File: src/rtl/muldiv_seq_pkg.sv
// rtl/muldiv_seq_pkg.sv - shared types for the multiply/divide sequencer
//
// Package def: operation encoding, sequencer states and the control-word
// strobe fields that the decoder maps onto the sequencer inputs.
package def;

  // op[1] selects divide, op[0] selects signed
  typedef enum logic [1:0] {
    MULTU = 2'b00,
    MULT  = 2'b01,
    DIVU  = 2'b10,
    DIV   = 2'b11
  } md_op;

  typedef enum logic [1:0] {
    IDLE = 2'b00,
    RUN  = 2'b01,
    FIX  = 2'b10
  } md_state;

  typedef struct packed {
    logic start;
    logic wr_hi;
    logic wr_lo;
    logic rd_req;
    md_op op;
  } ctrl;

endpackage

File: src/rtl/muldiv_seq.sv
// rtl/muldiv_seq.sv - iterative multiply/divide sequencer owning HI/LO
//
// Executes MULT/MULTU (radix-2 shift-add) and DIV/DIVU (restoring) in W
// iteration cycles plus one sign-fix cycle, services MTHI/MTLO and stalls
// the pipeline while a result is pending.
//
// Ports:
//   CLK, RESET      clock, asynchronous active-high reset
//   START, OP       launch operation OP on A/B
//   A, B            rs / rt operands
//   WR_HI, WR_LO    MTHI / MTLO strobes (A is the data)
//   RD_REQ          MFHI/MFLO in execute
//   ABORT           kill the operation in flight, suppress strobes in IDLE
//   BUSY            registered, operation in flight
//   STALL           combinational hold request to the hazard logic
//   HI, LO          registered result pair
module muldiv_seq
  import def::*;
#(
  parameter int W = 32
) (
  input  logic         CLK,
  input  logic         RESET,
  input  logic         START,
  input  logic [1:0]   OP,
  input  logic [W-1:0] A,
  input  logic [W-1:0] B,
  input  logic         WR_HI,
  input  logic         WR_LO,
  input  logic         RD_REQ,
  input  logic         ABORT,
  output logic         BUSY,
  output logic         STALL,
  output logic [W-1:0] HI,
  output logic [W-1:0] LO
);

  localparam int CW = (W > 1) ? $clog2(W) : 1;

  md_state        r_state;
  logic           r_busy;
  logic [CW-1:0]  r_cnt;
  logic [2*W-1:0] r_work;     // product, or remainder:quotient
  logic [W-1:0]   r_opd;      // multiplicand or divisor magnitude
  logic [W-1:0]   r_a_raw;    // original dividend for divide-by-zero
  md_op           r_op;
  logic           r_sign_a;
  logic           r_sign_b;
  logic           r_div_zero;
  logic [W-1:0]   r_hi;
  logic [W-1:0]   r_lo;

  ctrl            w_ctrl;
  logic           w_sa;
  logic           w_sb;
  logic [W-1:0]   w_mag_a;
  logic [W-1:0]   w_mag_b;
  logic [W:0]     w_add;
  logic [2*W-1:0] w_mul_next;
  logic [W:0]     w_rem_sh;
  logic [W:0]     w_diff;
  logic           w_ok;
  logic [2*W-1:0] w_div_next;
  logic [2*W-1:0] w_prod;
  logic [W-1:0]   w_fix_hi;
  logic [W-1:0]   w_fix_lo;

  assign w_ctrl = '{start: START, wr_hi: WR_HI, wr_lo: WR_LO,
                    rd_req: RD_REQ, op: md_op'(OP)};

  assign BUSY  = r_busy;
  assign HI    = r_hi;
  assign LO    = r_lo;
  assign STALL = r_busy & (w_ctrl.start | w_ctrl.wr_hi | w_ctrl.wr_lo | w_ctrl.rd_req);

  always_comb begin
    // operand signs only matter for the signed ops
    w_sa    = w_ctrl.op[0] & A[W-1];
    w_sb    = w_ctrl.op[0] & B[W-1];
    w_mag_a = w_sa ? -A : A;
    w_mag_b = w_sb ? -B : B;

    // multiply: add multiplicand into upper half when LSB set, shift right
    w_add      = {1'b0, r_work[2*W-1:W]} + (r_work[0] ? {1'b0, r_opd} : {(W+1){1'b0}});
    w_mul_next = {w_add, r_work[W-1:1]};

    // divide: shift remainder:quotient left, trial-subtract divisor
    w_rem_sh   = r_work[2*W-1:W-1];
    w_diff     = w_rem_sh - {1'b0, r_opd};
    // a set top bit means the shifted remainder already exceeds any divisor
    w_ok       = w_rem_sh[W] | ~w_diff[W];
    w_div_next = {(w_ok ? w_diff[W-1:0] : w_rem_sh[W-1:0]), r_work[W-2:0], w_ok};

    // sign correction
    w_prod   = (r_sign_a ^ r_sign_b) ? -r_work : r_work;
    w_fix_hi = w_prod[2*W-1:W];
    w_fix_lo = w_prod[W-1:0];
    if (r_op[1]) begin
      w_fix_lo = (r_sign_a ^ r_sign_b) ? -r_work[W-1:0] : r_work[W-1:0];
      w_fix_hi = r_sign_a ? -r_work[2*W-1:W] : r_work[2*W-1:W];
      if (r_div_zero) begin
        w_fix_hi = r_a_raw;
        w_fix_lo = {W{1'b1}};
      end
    end
  end

  always_ff @(posedge CLK or posedge RESET) begin
    if (RESET) begin
      r_state    <= IDLE;
      r_busy     <= 1'b0;
      r_cnt      <= '0;
      r_work     <= '0;
      r_opd      <= '0;
      r_a_raw    <= '0;
      r_op       <= MULTU;
      r_sign_a   <= 1'b0;
      r_sign_b   <= 1'b0;
      r_div_zero <= 1'b0;
      r_hi       <= '0;
      r_lo       <= '0;
    end else begin
      case (r_state)
        IDLE: begin
          if (ABORT) begin
            r_state <= IDLE;
          end else if (w_ctrl.start) begin
            r_state    <= RUN;
            r_busy     <= 1'b1;
            r_cnt      <= CW'(W - 1);
            r_op       <= w_ctrl.op;
            r_sign_a   <= w_sa;
            r_sign_b   <= w_sb;
            r_a_raw    <= A;
            r_div_zero <= w_ctrl.op[1] & (B == '0);
            r_work     <= {{W{1'b0}}, (w_ctrl.op[1] ? w_mag_a : w_mag_b)};
            r_opd      <= w_ctrl.op[1] ? w_mag_b : w_mag_a;
          end else begin
            if (w_ctrl.wr_hi) r_hi <= A;
            if (w_ctrl.wr_lo) r_lo <= A;
          end
        end
        RUN: begin
          if (ABORT) begin
            r_state <= IDLE;
            r_busy  <= 1'b0;
          end else begin
            r_work <= r_op[1] ? w_div_next : w_mul_next;
            r_cnt  <= r_cnt - 1'b1;
            if (r_cnt == '0) r_state <= FIX;
          end
        end
        FIX: begin
          r_state <= IDLE;
          r_busy  <= 1'b0;
          if (!ABORT) begin
            r_hi <= w_fix_hi;
            r_lo <= w_fix_lo;
          end
        end
        default: begin
          r_state <= IDLE;
          r_busy  <= 1'b0;
        end
      endcase
    end
  end

endmodule

File: config.mk
export PLATFORM = ihp-sg13g2
export DESIGN_NAME = muldiv_seq
export DESIGN_NICKNAME = d
export VERILOG_FILES = /design/src/rtl/muldiv_seq_pkg.sv /design/src/rtl/muldiv_seq.sv
export SDC_FILE = /design/constraint.sdc
export NUM_CORES = 1
export LEC_CHECK = 0
export BUFFER_PORTS_ARGS = -buffer_cell sg13g2_buf_4
export CORE_MARGIN = 20
export CORE_UTILIZATION = 57
export CTS_CLUSTER_SIZE = 8
export DETAILED_ROUTE_END_ITERATION = 12
export GPL_TIMING_DRIVEN = 0
export MAX_ROUTING_LAYER = Metal4
export PLACE_DENSITY = 0.8
export SYNTH_ARGS = -nofsm -noshare
export SYNTH_HDL_FRONTEND = slang
export SYNTH_SLANG_ARGS = --single-unit
File: constraint.sdc
create_clock -name CLK -period 4.3 [get_ports CLK]
set_clock_uncertainty 0.2 [all_clocks]
set_input_delay 0.86 -clock CLK [delete_from_list [all_inputs] [get_ports CLK]]
set_output_delay 0.86 -clock CLK [all_outputs]
set_load 0.02 [all_outputs]
File: ihp-sg13g2_excerpts/config.mk
# Excerpt of ihp-sg13g2/config.mk
# A value set with ?= is a default, which the design's own settings replace.
export DONT_USE_CELLS += \
sg13g2_lgcp_1 \
sg13g2_sighold \
sg13g2_slgcp_1 \
sg13g2_dfrbp_2
export MIN_ROUTING_LAYER    ?= Metal2
export MAX_ROUTING_LAYER    ?= Metal5
File: ihp-sg13g2_excerpts/tech.lef
# Excerpt of ihp-sg13g2/lef/sg13g2_tech.lef
LAYER Metal1
  TYPE ROUTING ;
  DIRECTION HORIZONTAL ;
  PITCH 0.42 ;
  WIDTH 0.16 ;
END Metal1
LAYER Metal2
  TYPE ROUTING ;
  DIRECTION VERTICAL ;
  PITCH 0.48 ;
  WIDTH 0.20 ;
END Metal2
LAYER Metal3
  TYPE ROUTING ;
  DIRECTION HORIZONTAL ;
  PITCH 0.42 ;
  WIDTH 0.20 ;
END Metal3
LAYER Metal4
  TYPE ROUTING ;
  DIRECTION VERTICAL ;
  PITCH 0.48 ;
  WIDTH 0.20 ;
END Metal4
LAYER Metal5
  TYPE ROUTING ;
  DIRECTION HORIZONTAL ;
  PITCH 0.42 ;
  WIDTH 0.20 ;
END Metal5
# Excerpt of ihp-sg13g2/lef/sg13g2_stdcell.lef
SITE CoreSite
  CLASS CORE ;
  SIZE 0.48 BY 3.78 ;
END CoreSite
File: ihp-sg13g2_excerpts/setRC.tcl
# Excerpt of ihp-sg13g2/setRC.tcl
# Resistance in kohm and capacitance in pF, per um of wire. Final timing uses extracted values instead.
set_layer_rc -layer Metal2 -resistance 2.53519E-03 -capacitance 1.69121E-04
set_layer_rc -layer Metal3 -resistance 1.54329E-03 -capacitance 1.82832E-04
set_layer_rc -layer Metal4 -resistance 6.31424E-04 -capacitance 1.66454E-04
set_layer_rc -layer Metal5 -resistance 6.84051E-04 -capacitance 8.57431E-05
set_wire_rc -signal -resistance 2.07259E-03 -capacitance 1.73072E-04
set_wire_rc -clock -resistance 2.48603E-03 -capacitance 1.44812E-04
File: ihp-sg13g2_excerpts/cells.lib
/* Excerpt of the cell library that the flow read, with its values unchanged. Cells: for some kinds
   of gate, the type with the most instances after synthesis of the first run. It also covers part
   of the worst setup path after layout of the first run. Delay tables are given for some arcs of
   that path. Of an arc's conditions, only those that set its delay on the path are kept. Other
   cells, attributes and tables are omitted. */
/* ihp-sg13g2/lib/sg13g2_stdcell_typ_1p20V_25C.lib */
library (sg13g2_stdcell_typ_1p20V_25C) {
  delay_model : table_lookup;
  capacitive_load_unit (1,pf);
  leakage_power_unit : "1pW";
  time_unit : "1ns";
  voltage_unit : "1V";
  input_threshold_pct_fall : 50;
  input_threshold_pct_rise : 50;
  nom_temperature : 25;
  nom_voltage : 1.2;
  output_threshold_pct_fall : 50;
  output_threshold_pct_rise : 50;
  slew_lower_threshold_pct_fall : 20;
  slew_lower_threshold_pct_rise : 20;
  slew_upper_threshold_pct_fall : 80;
  slew_upper_threshold_pct_rise : 80;
  operating_conditions (sg13g2_stdcell_typ_1p20V_25C) {
    process : 1;
    temperature : 25;
    voltage : 1.2;
  }
  lu_table_template (TIMING_DELAY_7x7ds1) {
    variable_1 : input_net_transition;
    variable_2 : total_output_net_capacitance;
  }
  cell (sg13g2_a22oi_1) {
    area : 10.8486;
    pin (Y) {
      direction : "output";
      function : "!((A1*A2)+(B1*B2))";
      timing () {
        related_pin : "B2";
        timing_sense : negative_unate;
        timing_type : combinational;
        when : "(A1 * !A2)";
        cell_fall (TIMING_DELAY_7x7ds1) {
          index_1 ("0.0186, 0.0966, 0.174, 0.3294, 0.6408, 1.263, 2.5074");
          index_2 ("0.001, 0.0234, 0.039, 0.0648, 0.108, 0.18, 0.3");
          values ( \
            "0.0346027, 0.128508, 0.192537, 0.297978, 0.474808, 0.768829, 1.25867", \
            "0.0598503, 0.170419, 0.23514, 0.340913, 0.517417, 0.811947, 1.30177", \
            "0.0741788, 0.206527, 0.275347, 0.382694, 0.559502, 0.853616, 1.34394", \
            "0.0935818, 0.263053, 0.343488, 0.461037, 0.642365, 0.936887, 1.42612", \
            "0.1207, 0.346919, 0.449692, 0.590871, 0.795374, 1.10384, 1.59528", \
            "0.156251, 0.466003, 0.601299, 0.786018, 1.0386, 1.39681, 1.92503", \
            "0.202641, 0.623543, 0.812434, 1.06019, 1.39482, 1.84742, 2.47895" \
          );
        }
      }
    }
    pin (A1) {
      direction : "input";
      capacitance : 0.00310361;
    }
    pin (A2) {
      direction : "input";
      capacitance : 0.00309569;
    }
    pin (B1) {
      direction : "input";
      capacitance : 0.00303787;
    }
    pin (B2) {
      direction : "input";
      capacitance : 0.00301539;
    }
  }
  cell (sg13g2_buf_1) {
    area : 7.2576;
    cell_leakage_power : 110.317;
    pin (X) {
      direction : "output";
      function : "A";
    }
    pin (A) {
      direction : "input";
      capacitance : 0.00226339;
    }
  }
  cell (sg13g2_buf_8) {
    area : 23.5872;
    pin (X) {
      direction : "output";
      function : "A";
      timing () {
        related_pin : "A";
        timing_sense : positive_unate;
        timing_type : combinational;
        cell_rise (TIMING_DELAY_7x7ds1) {
          index_1 ("0.0186, 0.0966, 0.174, 0.3294, 0.6408, 1.263, 2.5074");
          index_2 ("0.001, 0.1872, 0.312, 0.5184, 0.864, 1.44, 2.4");
          values ( \
            "0.0558704, 0.128711, 0.172578, 0.244419, 0.365035, 0.565099, 0.898737", \
            "0.0936785, 0.167695, 0.211413, 0.283443, 0.403843, 0.604508, 0.938082", \
            "0.118276, 0.194256, 0.23788, 0.309986, 0.430223, 0.630608, 0.964049", \
            "0.153844, 0.234287, 0.277558, 0.348997, 0.468887, 0.668695, 1.00243", \
            "0.202884, 0.292883, 0.335451, 0.406911, 0.526009, 0.725633, 1.05896", \
            "0.269509, 0.377137, 0.419155, 0.489546, 0.608051, 0.806617, 1.13888", \
            "0.359444, 0.487487, 0.536873, 0.606497, 0.725066, 0.923544, 1.25452" \
          );
        }
      }
    }
    pin (A) {
      direction : "input";
      capacitance : 0.00856578;
    }
  }
  cell (sg13g2_nand2_1) {
    area : 7.2576;
    cell_leakage_power : 81.2456;
    pin (Y) {
      direction : "output";
      function : "!(A*B)";
    }
    pin (A) {
      direction : "input";
      capacitance : 0.00288593;
    }
    pin (B) {
      direction : "input";
      capacitance : 0.00297812;
    }
  }
  cell (sg13g2_o21ai_1) {
    area : 9.072;
    cell_leakage_power : 126.64;
    pin (Y) {
      direction : "output";
      function : "!((A1+A2)*B1)";
    }
    pin (A1) {
      direction : "input";
      capacitance : 0.00337155;
    }
    pin (A2) {
      direction : "input";
      capacitance : 0.0033406;
    }
    pin (B1) {
      direction : "input";
      capacitance : 0.00320963;
    }
  }
}
Word level (Yosys, flattened, before mapping)

Cells that the tools add are included.

Memories kept: 0
Output and inout bits: 66
Bits in read-only memories: 0
Bits in latches: 0
Register bits: 205
Bits of input ports: 73
Bits in writable memories: 0

Reductions and logical operators: 11
Divide/modulo/power cells: 0
Multipliers: 0
$lt $le $gt $ge: 0
Bitwise logic cells: 11
Multiplexer cells: 41
Add/sub/neg operators: 8
Shifts and indexed selects: 0
Equality and inequality tests: 12

Operators by type and width:

| kind                | number |
|---|---|
| $mux 32             | 20 |
| $mux 64             | 5 |
| $neg 32->32         | 4 |
| $pmux 32 s2         | 2 |
| $pmux 64 s2         | 1 |
| $neg 64->64         | 1 |
| $add 32x32->33      | 1 |
| $sub 33x32->33      | 1 |
| $logic_not 32->1    | 1 |
| $ne 2x2->1 const B  | 8 |
| $mux 5              | 3 |
| $pmux 5 s2          | 1 |
| $reduce_and 5->1    | 2 |
| $mux 2              | 4 |
| $ne 3x3->1 const B  | 2 |
| $reduce_and 3->1    | 2 |
| $logic_not 5->1     | 1 |
| $sub 5x1->5 const B | 1 |
| $and 1x1->1         | 4 |
| $or 1x1->1          | 4 |
| $pmux 2 s2          | 1 |
| $reduce_and 4->1    | 1 |
| $reduce_bool 2->1   | 2 |
| $mux 1              | 3 |
| 7 further kinds     | 8 |

Depth between registers and ports, before layout

Gate-level depths: netlist of the first run.

Depth after elaboration: 7
Gate-level depth with buffers: 20

Worst setup path before layout of the first run

Ideal clock, no wire load.

Kind: input-to-reg
From: in B[1]
To: reg r_work[31]
Library setup time: 0.128 ns
Arrival: 2.722 ns
Setup slack: 1.249 ns
Stages: 16
Path through: buf_8 -> nor4_2 -> nand4_1 -> or4_1 -> buf_4 -> or3_1 -> buf_4 -> nor4_2 -> nand3b_1 -> buf_4 -> nor4_2 -> nand2b_2 -> o21ai_1 -> nand2_1 -> mux2_1 -> o21ai_1

Cells in the longest elaborated chain, start to end: 6

RTL lines:

| element              | RTL line          | text |
|---|---|---|
| start, declared      | muldiv_seq.sv:27  | `input logic [W-1:0] B,` |
| $neg 32->32          | muldiv_seq.sv:81  | `w_mag_b = w_sb ? -B : B;` |
| $mux 32              | muldiv_seq.sv:81  |  |
| $mux 32              | muldiv_seq.sv:136 | `r_work <= {{W{1'b0}}, (w_ctrl.op[1] ? w_mag_a : w_mag_b)};` |
| $mux 64              | muldiv_seq.sv:127 | `end else if (w_ctrl.start) begin` |
| $mux 64              | muldiv_seq.sv:125 | `if (ABORT) begin` |
| $pmux 64 s2          | muldiv_seq.sv:123 | `case (r_state)` |
| end signal, assigned | muldiv_seq.sv:136 |  |
| end signal, assigned | muldiv_seq.sv:148 | `r_work <= r_op[1] ? w_div_next : w_mul_next;` |
| end, declared        | muldiv_seq.sv:43  | `logic [2*W-1:0] r_work;` |

Every way passes these cells. The select of a mux whose other input is x is not followed.
A chain may end at the register's enable or synchronous reset.

Worst setup path after layout of the first run

From: reg r_work[0]
To: reg r_work[39]

Cells in the longest elaborated chain, start to end: 5

RTL lines:

| element        | RTL line          | text |
|---|---|---|
| $mux 32        | muldiv_seq.sv:84  | `w_add = {1'b0, r_work[2*W-1:W]} + (r_work[0] ? {1'b0, r_opd} : {(W+1){1'b0}});` |
| $add 32x32->33 | muldiv_seq.sv:84  |  |
| $mux 64        | muldiv_seq.sv:148 |  |
| $mux 64        | muldiv_seq.sv:144 | `if (ABORT) begin` |
| $pmux 64 s2    | muldiv_seq.sv:123 |  |

Every way passes these cells. The select of a mux whose other input is x is not followed.

The excerpt's cells in the synthesized netlist of the first run

Cells by type:

| library cell     | number | total area (sq um) |
|---|---|---|
| o21ai_1          | 330    | 2993.8 |
| nand2_1          | 298    | 2162.8 |
| buf_1            | 260    | 1887.0 |
| a22oi_1          | 65     | 705.2 |
| buf_8            | 7      | 165.1 |
| other types (30) | 1624   | 25129.4 |
| total            | 2584   | 33043.2 |

Worst setup path after layout of the first run, arc by arc

With extracted wires. A load is pins plus wire; the timer also models wire resistance, so a delay can differ from the table's value at that load.

Kind: reg-to-reg
Clock arrival at the launching flip-flop: 0.3108 ns

Arcs:

| library cell | pins     | transitions  | wire delay to the input (ns) | slew at the input (ns) | fanout | load capacitance (pF) | arc delay (ns) | output arrival (ns) |
|---|---|---|---|---|---|---|---|---|
| dfrbpq_1     | CLK to Q | rise to rise | 0.0000                       | 0.0268                 | 1      | 0.0214                | 0.2193         | 0.5301 |
| buf_8        | A to X   | rise to rise | 0.0006                       | 0.0939                 | 3      | 0.0292                | 0.1034         | 0.6341 |
| buf_1        | A to X   | rise to rise | 0.0005                       | 0.0305                 | 8      | 0.0521                | 0.2001         | 0.8347 |
| buf_8        | A to X   | rise to rise | 0.0015                       | 0.2169                 | 3      | 0.0486                | 0.1473         | 0.9836 |
| buf_1        | A to X   | rise to rise | 0.0006                       | 0.0442                 | 8      | 0.0540                | 0.2108         | 1.1950 |
| buf_8        | A to X   | rise to rise | 0.0021                       | 0.2247                 | 3      | 0.0303                | 0.1418         | 1.3390 |
| buf_1        | A to X   | rise to rise | 0.0002                       | 0.0371                 | 8      | 0.0614                | 0.2282         | 1.5675 |
| buf_4        | A to X   | rise to rise | 0.0007                       | 0.2542                 | 3      | 0.0269                | 0.1874         | 1.7556 |
| buf_1        | A to X   | rise to rise | 0.0003                       | 0.0518                 | 8      | 0.0500                | 0.2035         | 1.9594 |
| buf_2        | A to X   | rise to rise | 0.0009                       | 0.2082                 | 3      | 0.0291                | 0.1700         | 2.1302 |
| buf_1        | A to X   | rise to rise | 0.0001                       | 0.0732                 | 8      | 0.0535                | 0.2220         | 2.3523 |
| buf_1        | A to X   | rise to rise | 0.0008                       | 0.2224                 | 3      | 0.0325                | 0.2055         | 2.5587 |
| buf_1        | A to X   | rise to rise | 0.0001                       | 0.1391                 | 8      | 0.0544                | 0.2469         | 2.8057 |
| buf_1        | A to X   | rise to rise | 0.0002                       | 0.2261                 | 3      | 0.0340                | 0.2103         | 3.0162 |
| buf_2        | A to X   | rise to rise | 0.0002                       | 0.1449                 | 8      | 0.0732                | 0.2169         | 3.2334 |
| buf_1        | A to X   | rise to rise | 0.0012                       | 0.1555                 | 3      | 0.0527                | 0.2460         | 3.4806 |
| buf_2        | A to X   | rise to rise | 0.0003                       | 0.2194                 | 8      | 0.0773                | 0.2428         | 3.7236 |
| a22oi_1      | B2 to Y  | rise to fall | 0.0037                       | 0.1637                 | 1      | 0.0064                | 0.1033         | 3.8306 |
| xnor2_1      | A to Y   | fall to fall | 0.0000                       | 0.0869                 | 1      | 0.0042                | 0.1162         | 3.9468 |
| a22oi_1      | B2 to Y  | fall to rise | 0.0000                       | 0.0504                 | 1      | 0.0090                | 0.1086         | 4.0554 |
| o21ai_1      | B1 to Y  | rise to fall | 0.0002                       | 0.1277                 | 1      | 0.0030                | 0.0669         | 4.1224 |

Arrival: 4.1224 ns
Required time: 4.2872 ns
Setup slack: 0.1647 ns

==> metrics.txt, run 1 <==
# rows=just over 60; VDD IR max=roughly 6.4 mV; H-Tree Depth=2; Die Span Y=between 200 and 300 um; syn nets=between 2k and 3k; Worst-Margin Slew=about 440 ps; CTS clk-pin slew, worst paths=30 ps; vias=between 20k and 25k; Syn. warnings=1; via count of the first global-routing pass=19.9k; Inserted Diodes=0; WP data arrival=~4100 ps; global-route wire length before repair=around 150000 um; CTS tree=built; GP Congestion=around 0.7; layout net count=around 3.0k; setup TNS=0 ps; Critical Path RT=between 4000 and 5000 ps; post-synth top area cell=dfrbpq_1; Clock Path Buffers=3; placed cell count=roughly 3k; Max-cap violations=0; Worst setup EP type=register; dpl ws=around 63 ps; Clock Tree Root=buf_8; Detailed Place HPWL=between 80000 and 90000 um; CP Class=register to register; Distinct cells, synth=35; Avg Cell Area, Syn=~13 um^2; Hold Fails Final Rpt=0; Worst-Skew Late Latency=320 ps; max-fanout violation count=0; WL/cell=approximately 36 um; Setup crit start kind=register; DR pass1 iterations=5; RSZ-0062 raised after global routing=no; largest net degree at the start of global routing=9; post-synth top area share=a little under a third; ranking of synthesized cells by area=dfrbpq_1 (30%), o21ai_1 (9.1%), xnor2_1 (6.8%); global route overflow=0; clock sink total=between 200 and 250; synthesized flop and latch total=204; Hold WC Path Type=register to register; Rel. slew slack=between 80 and 90%; Residual DRC=0; Slew Limit Fails=0; Overall Power=between 7 and 8 mW; tap cells=0; worst-path fanout max=8; Die ar.=78800 um^2; Syn Inst Count=2584; die width=281 um; core area=56400 um^2; final cell count without fillers=approximately 3.0k; initial antenna violation count=0; Tcrit/Tclk final=a little over nine tenths; CTS Buf Count=31; sequential area share after synthesis=a little over 30%; P_leak=approximately 1400 nW; IO Port Bufs=~120; final setup violation count=0; initial core utilization=58.6%; Post-Syn Area=roughly 33000 um^2; fin crit period=around 4100 ps; Post-DRT Antenna Nets=0; all-layer global routing usage=between 20% and 30%; max frequency=between 200 and 250 MHz; DRT iter0 DRCs=between 2k and 2.5k; run status=completed; Hold Buf Count CTS=0; fraction of layout cells with a size suffix above 1=under 10%; Total Wirelength=between 100000 and 150000 um; vias per cell=around 7.3; IO Pins=around 140; Power Density=~200 nW/um^2; final core area utilization=66.9%; final critical-path setup slack=165 ps; Layout area overhead=14.1%
[stage by stage]
stage,hold WS (ps),cell area [um^2]
2_1_floorplan,60.4,33000
3_3_place_gp,70.1,34800
3_5_place_dp,76.5,36300
4_1_cts,83.2,37700
5_1_grt,94.0,37700
6_report,85.8,37700
[cell usage after synthesis]
cell type / n
nand2_2: 1
and3_1: 14
and2_1: 48
nand3b_1: 12
or4_1: 9
xor2_1: 50
nor3_1: 75
buf_2: 46
a21o_1: 64
or2_1: 32
mux2_1: 75
nand2b_1: 67
nor2_1: 199
nand3_1: 55
inv_1: 100
a22oi_1: 65
nor2_2: 1
a21oi_2: 1
o21ai_1: 330
buf_1: 260
or3_1: 14
nand2b_2: 2
buf_8: 7
nand4_1: 28
nor3_2: 3
nor4_2: 10
nor4_1: 25
nor2b_1: 46
xnor2_1: 154
a21oi_1: 198
nand2_1: 298
buf_4: 25
a221oi_1: 64
and4_1: 2
dfrbpq_1: 204
[power by group]
part,total (mW),switching (mW),internal (mW)
sequential,3.11,0.120,2.99
clock,1.64,0.612,1.03
combinational,2.71,1.67,1.03
[metal layers]
layer | wire length (um) | part of all wire [%] | GRT usage (%) | vias up
Metal5 | 0 | 0 | - | -
Metal4 | 16100 | 15 | 3.09 | 0
Metal3 | 46500 | 44 | 27.0 | 1942
Metal2 | 42900 | 41 | 40.8 | 9986
Metal1 | - | - | - | 9659
[kinds of logic (layout without fill, tap and decap cells)]
| family | count (synthesis) | count (layout) | share of synthesized area, % |
|---|---|---|---|
| buf+inv | 438 | 804 | 10.2 |
| simple gates | 941 | 941 | 24.5 |
| mux | 75 | 75 | 4.12 |
| xor+xnor | 204 | 204 | 8.96 |
| flops | 204 | 204 | 30.2 |
| compound gates | 722 | 722 | 21.9 |
[placed cells by master, fill, tap and decap left out, types with 25 or more instances in the layout]
cell and count:
a21o_1 64, a21oi_1 198, a221oi_1 64, a22oi_1 65
and2_1 48, buf_1 472, buf_16 28, buf_2 48
buf_4 143, dfrbpq_1 204, inv_1 99, mux2_1 75
nand2_1 298, nand2b_1 67, nand3_1 55, nand4_1 28
nor2_1 199, nor2b_1 46, nor3_1 75, nor4_1 25
o21ai_1 330, or2_1 32, xnor2_1 154, xor2_1 50
[cell type report]
class / instances / area (um^2)
Clock inverter: 1 / 10.9
Sequential cell: 204 / 9990
Buffer: 338 / 2830
Fill cell: 2862 / 18600
Timing Repair Buffer: 332 / 3270
Inverter: 100 / 546
Clock buffer: 33 / 1390
Multi-Input combinational cell: 1942 / 19700
[sequential cells by signal, summed over array words and instances, names as in the netlist]
register / count
r_work: 64
r_op: 1
r_opd: 32
LO: 32
BUSY: 1
r_sign_b: 1
r_div_zero: 1
r_a_raw: 32
HI: 32
r_sign_a: 1
r_state: 2
r_cnt: 5
[final timing paths]
kind / endpoint / slack [ps] / cells after the start / from
max: r_work[39] / 160 / 20 / r_work[0]
min: r_a_raw[25] / 90 / 2 / r_a_raw[25]
max reg2reg: r_work[39] / 160 / 20 / r_work[0]
min reg2reg: r_a_raw[25] / 90 / 2 / r_a_raw[25]
max in group asynchronous: r_opd[4] / 2250 / 6 / RESET
min in group asynchronous: r_work[63] / 850 / 3 / RESET
[timing repair]
action,4_1_cts,5_1_grt
endpoints found under the setup margin,0,7
resized for setup,0,2
hold endpoints to repair,0,0
setup buffers,0,0
[worst max-delay path, stage by stage, from the launching register on]
cell and delay, ps:
dfrbpq_1 220, buf_8 100, buf_1 200, buf_8 150, buf_1 210, buf_8 140
buf_1 230, buf_4 190, buf_1 200, buf_2 170, buf_1 220, buf_1 210
buf_1 250, buf_1 210, buf_2 220, buf_1 250, buf_2 240, a22oi_1 100
xnor2_1 120, a22oi_1 110, o21ai_1 70
(Power assumes the default switching activity.)
==> run 2: changes to the inputs <==
- CTS_BUF_LIST: default -> sg13g2_buf_8
==> metrics.txt, run 2 (same netlist as run 1, synthesis figures left out) <==
Hold Buf Count CTS=0; layout net count=~3.0k; Critical Path RT=~4300 ps; fill count=between 2k and 3k; clock sink total=a little over 200; tap cells=0; setup TNS=0 ps; CP max stage delay=about 250 ps; WP data arrival=about 4100 ps; footprint of the multi-input gates=approximately 20000 um^2; global route overflow=0; Die ar.=78800 um^2; Max-cap violations=0; CP Class=register to register; VDD IR max=4.17 mV; Residual DRC=0; fin crit period=approximately 4100 ps; Hold WC Path Type=register to register; Inserted Diodes=0; reg2reg path depth=20; die width=281 um; Detailed Place HPWL=approximately 87000 um; Slew Limit Fails=0; Power Density=between 150 and 200 nW/um^2; WL Metal2=~43000 um; DR pass1 iterations=5; Rel. slew slack=82.2%; CTS tree=built; Layout area overhead=12.3%; max reg flops=64; DRT iter0 DRCs=about 2.3k; cells along the critical path=buf_8 > buf_1 > buf_8 > buf_1 > buf_8 > buf_1 > buf_4 > buf_1 > buf_2 > buf_1 > buf_1 > buf_1 > buf_1 > buf_2 > buf_1 > buf_2 > a22oi_1 > xor2_1 > a22oi_1 > o21ai_1; RSZ-0062 raised after global routing=no; fraction of layout cells with a size suffix above 1=between 8 and 9%; Hold Fails Final Rpt=0; all-layer global routing usage=roughly a quarter; Worst-Margin Slew=roughly 450 ps; global-route wire length before repair=154000 um; post-CTS setup buffers=0; initial core utilization=58.6%; WL Metal4=15500 um; largest net degree at the start of global routing=9; worst hold path endpoint=r_a_raw[17]; core area=roughly 56000 um^2; IO Port Bufs=between 100 and 150; Post-CTS Resized=0; sequential cell area=9990 um^2; Worst setup EP type=register; Total Wirelength=about 100000 um; max-fanout violation count=0; Clock Tree Root=buf_8; Setup crit start kind=register; IO Pins=around 140; P_leak=~1400 nW; CTS clk-pin slew, worst paths=40 ps; reg2reg start=r_work[0]; initial antenna violation count=0; Crit path max-delay family=buffers and inverters; WL/cell=35.6 um; vias per cell=about 7.3; # rows=62; Worst-Skew Late Latency=roughly 290 ps; RR Endpoint=r_work[49]; Post-DRT Antenna Nets=0; setup slack, reg-to-reg=190 ps; commonest non-fill, non-tap cells in the layout=buf_1 (472), o21ai_1 (330), nand2_1 (298); routed wl Metal3=~46000 um; H-Tree Depth=2; max frequency=243 MHz; Overall Power=6.91 mW; CTS Buf Count=31; Hold Crit Depth=2; Tcrit/Tclk final=a little over nine tenths; Buffers & Inverters on Critical Path=16; vias=21.4k; Worst path most repeated cell=buf_1; via count of the first global-routing pass=about 20k; Hold Startpoint=r_a_raw[17]; most common cell after layout, fill and taps aside=buf_1; Clock Path Buffers=3; worst-path fanout max=8; Top reg by flops=r_work; GP Congestion=between 0.6 and 0.7; run status=completed; final setup violation count=0; Die Span Y=between 200 and 300 um; CP max stage cell=buf_1
==> run 2: report_power, final <==
part           internal [mW]  switching [mW]  total [mW]
sequential              2.98           0.119        3.10
clock                  0.568           0.535        1.10
combinational           1.03            1.67        2.70
total                   4.58            2.32        6.91
==> run 2: metrics by stage <==
| stage | util (%) | setup slack, ps | area [um^2] | hold slack (ps) | std cells |
|---|---|---|---|---|---|
| 3_5_place_dp | 64.4 | 62.6 | 36300 | 76.5 | 2916 |
| 5_1_grt | 65.8 | 25.8 | 37100 | 96.2 | 2951 |
| 6_report | 65.8 | 186 | 37100 | 87.2 | 2951 |
| 3_3_place_gp | 61.7 | 360 | 34800 | 70.1 | 2702 |
| 4_1_cts | 65.8 | 40.7 | 37100 | 85.4 | 2951 |
| 2_1_floorplan | - | 1250 | 33000 | 60.4 | 2584 |
==> run 2: area by class of cell <==
class                           count  share of cell area, %
Buffer                            338                   7.63
Clock buffer                       33                   2.10
Clock inverter                      2                 0.0391
Inverter                          100                   1.47
Multi-Input combinational cell   1942                   53.0
Sequential cell                   204                   26.9
Timing Repair Buffer              332                   8.81
==> run 2: worst max-delay path by stage <==
stage / cells past startpoint / slack [ps] / start / endpoint
after floorplan: 16 / 1250 / B[1] / r_work[31]
after global placement: 2 / 360 / RESET / r_work[36]
after detailed placement: 20 / 60 / r_work[0] / r_work[49]
after CTS: 20 / 40 / r_work[0] / r_work[49]
after global routing: 20 / 30 / r_work[0] / r_work[44]
final: 20 / 190 / r_work[0] / r_work[49]
==> run 2: layer usage <==
metal	GRT usage (%)	up-vias	share of wire (%)
Metal5	-	-	0
Metal4	2.91	0	15
Metal3	26.9	1823	44
Metal2	40.8	9958	41
Metal1	-	9650	-
==> run 2: tightest hold or removal path, cell delays in order, from the launching register on <==
cell	delay (ps)
dfrbpq_1	170
nand2_1	40
o21ai_1	40
==> run 3: changes to the inputs <==
- CORE_UTILIZATION: 57 -> 64
- PLACE_DENSITY: 0.8 -> 0.85
- clock period: 4.3 -> 4.4 ns (I/O delays scaled with it)
==> metrics.txt, run 3 (same netlist as run 1, synthesis figures left out) <==
WP data arrival=about 4200 ps; Hold Buf Count CTS=0; Detailed Place HPWL=86700 um; final setup violation count=0; max-fanout violation count=0; Top reg by flops=r_work; GR Layer Usage Metal3=28.0%; core area=between 50000 and 60000 um^2; max frequency=238 MHz; Clock Tree Root=buf_8; fill count=between 2k and 2.5k; global-route wire length before repair=about 150000 um; global route overflow=0; Max-cap violations=0; most common cell after layout, fill and taps aside=buf_1; GP Congestion=between 0.7 and 0.8; run status=completed; Residual DRC=0; grt Metal2 use=about 44%; largest net degree at the start of global routing=9; die width=267 um; layout net count=roughly 3.0k; WL/cell=35.3 um; RR Endpoint=r_work[49]; DR pass1 iterations=7; Worst-Margin Slew=397 ps; post-CTS setup buffers=0; reg2reg path depth=20; CP Class=register to register; Layout area overhead=12.4%; Hold Startpoint=r_a_raw[17]; Tcrit/Tclk final=roughly 96%; CTS clk-pin slew, worst paths=40 ps; IO Port Bufs=about 120; Hold WC Path Type=register to register; vias=21.8k; reg2reg start=r_work[0]; Worst setup EP type=register; final core area utilization=between 70% and 80%; clock sink total=204; commonest non-fill, non-tap cells in the layout=buf_1 (473), o21ai_1 (330), nand2_1 (298); Metal4 Resource Use GR=4.18%; H-Tree Depth=2; initial antenna violation count=0; Worst-Skew Late Latency=roughly 280 ps; Critical Path RT=about 4400 ps; Die Span Y=~270 um; Power Density=between 150 and 200 nW/um^2; Clock Path Buffers=3; VDD IR max=around 3.5 mV; routed wl Metal3=45100 um; tap cells=0; final cell count without fillers=2952; placed cell count=around 2.9k; Inserted Diodes=0; P_leak=~1100 nW; Setup crit start kind=register; CP max stage cell=buf_1; cells along the critical path=buf_8 > buf_1 > buf_8 > buf_1 > buf_8 > buf_1 > buf_4 > buf_1 > buf_2 > buf_1 > buf_1 > buf_1 > buf_1 > buf_2 > buf_1 > buf_2 > a22oi_1 > xor2_1 > a22oi_1 > o21ai_1; setup TNS=0 ps; Post-CTS Resized=0; Total Wirelength=104000 um; all-layer global routing usage=approximately a quarter; sequential cell area=9990 um^2; footprint of the multi-input gates=19700 um^2; fraction of layout cells with a size suffix above 1=~8.5%; fin crit period=roughly 4200 ps; CTS Buf Count=31; DRT iter0 DRCs=roughly 2.5k; # rows=59; Post-DRT Antenna Nets=0; setup slack, reg-to-reg=slightly below 200 ps; GR peak layer=Metal2; max reg flops=64; Hold Crit Depth=2; initial core utilization=65.3%; CTS tree=built; CP max stage delay=roughly 260 ps; WL Metal2=~42000 um; Slew Limit Fails=0; RSZ-0062 raised after global routing=no; Die ar.=slightly above 70000 um^2; Rel. slew slack=approximately 84%; vias per cell=around 7.4; worst-path fanout max=8; via count of the first global-routing pass=20.1k; Hold Fails Final Rpt=0; IO Pins=between 100 and 150; worst hold path endpoint=r_a_raw[17]; WL Metal4=approximately 17000 um; Worst path most repeated cell=buf_1
==> run 3: changes by cell type in the layout (fill, tap and decap cells not counted) <==
cell,delta
inv_2,-2
buf_1,+1
buf_8,+1
inv_1,+1
==> run 3: worst max-delay path, delay by kind of cell, from the launching register on <==
family | cells | cell delay (ps)
flip-flops | 1 | 220
AO/OA/AOI/OAI | 3 | 280
buffers and inverters | 16 | 3250
XOR/XNOR | 1 | 120
==> run 3: how the worst max path moves through the flow <==
| stage | from | to | slack, ps | cells after the start |
|---|---|---|---|---|
| global route | r_work[0] | r_work[49] | 90 | 20 |
| global placement | RESET | r_work[38] | 480 | 2 |
| finish | r_work[0] | r_work[49] | 190 | 20 |
| CTS | r_work[0] | r_work[49] | 130 | 20 |
| detailed placement | r_work[0] | r_work[49] | 150 | 20 |
| floorplan | B[1] | r_work[31] | 1330 | 16 |
==> run 3: final cells by class <==
cell class	count	share of cell area [%]
plain buffers	338	7.63
repair buffers	333	8.82
clock buffers	34	2.16
multi-input cells	1942	53.0
clock inverters	1	0.0147
flip-flops and latches	204	26.9
inverters	100	1.47
==> run 3: through the flow <==
stage	worst slack, ps	cell area [um^2]	hold slack [ps]	power, mW
2_1_floorplan	1330	33000	60.4	4.72
3_3_place_gp	476	34800	70.2	5.38
3_5_place_dp	151	36300	74.2	5.58
4_1_cts	128	37100	83.6	6.64
5_1_grt	93.4	37100	93.9	6.98
6_report	194	37100	87.2	6.77
==> run 3: per-layer routing <==
metal,up-vias,part of all wire [%]
Metal4,0,16
Metal1,9678,-
Metal2,10038,40
Metal5,-,0
Metal3,2104,43
==> run 3: where the power goes <==
group          switching (mW)  total (mW)  internal [mW]
Sequential              0.116        3.03           2.91
Clock                   0.522        1.09          0.570
Combinational            1.63        2.64           1.01
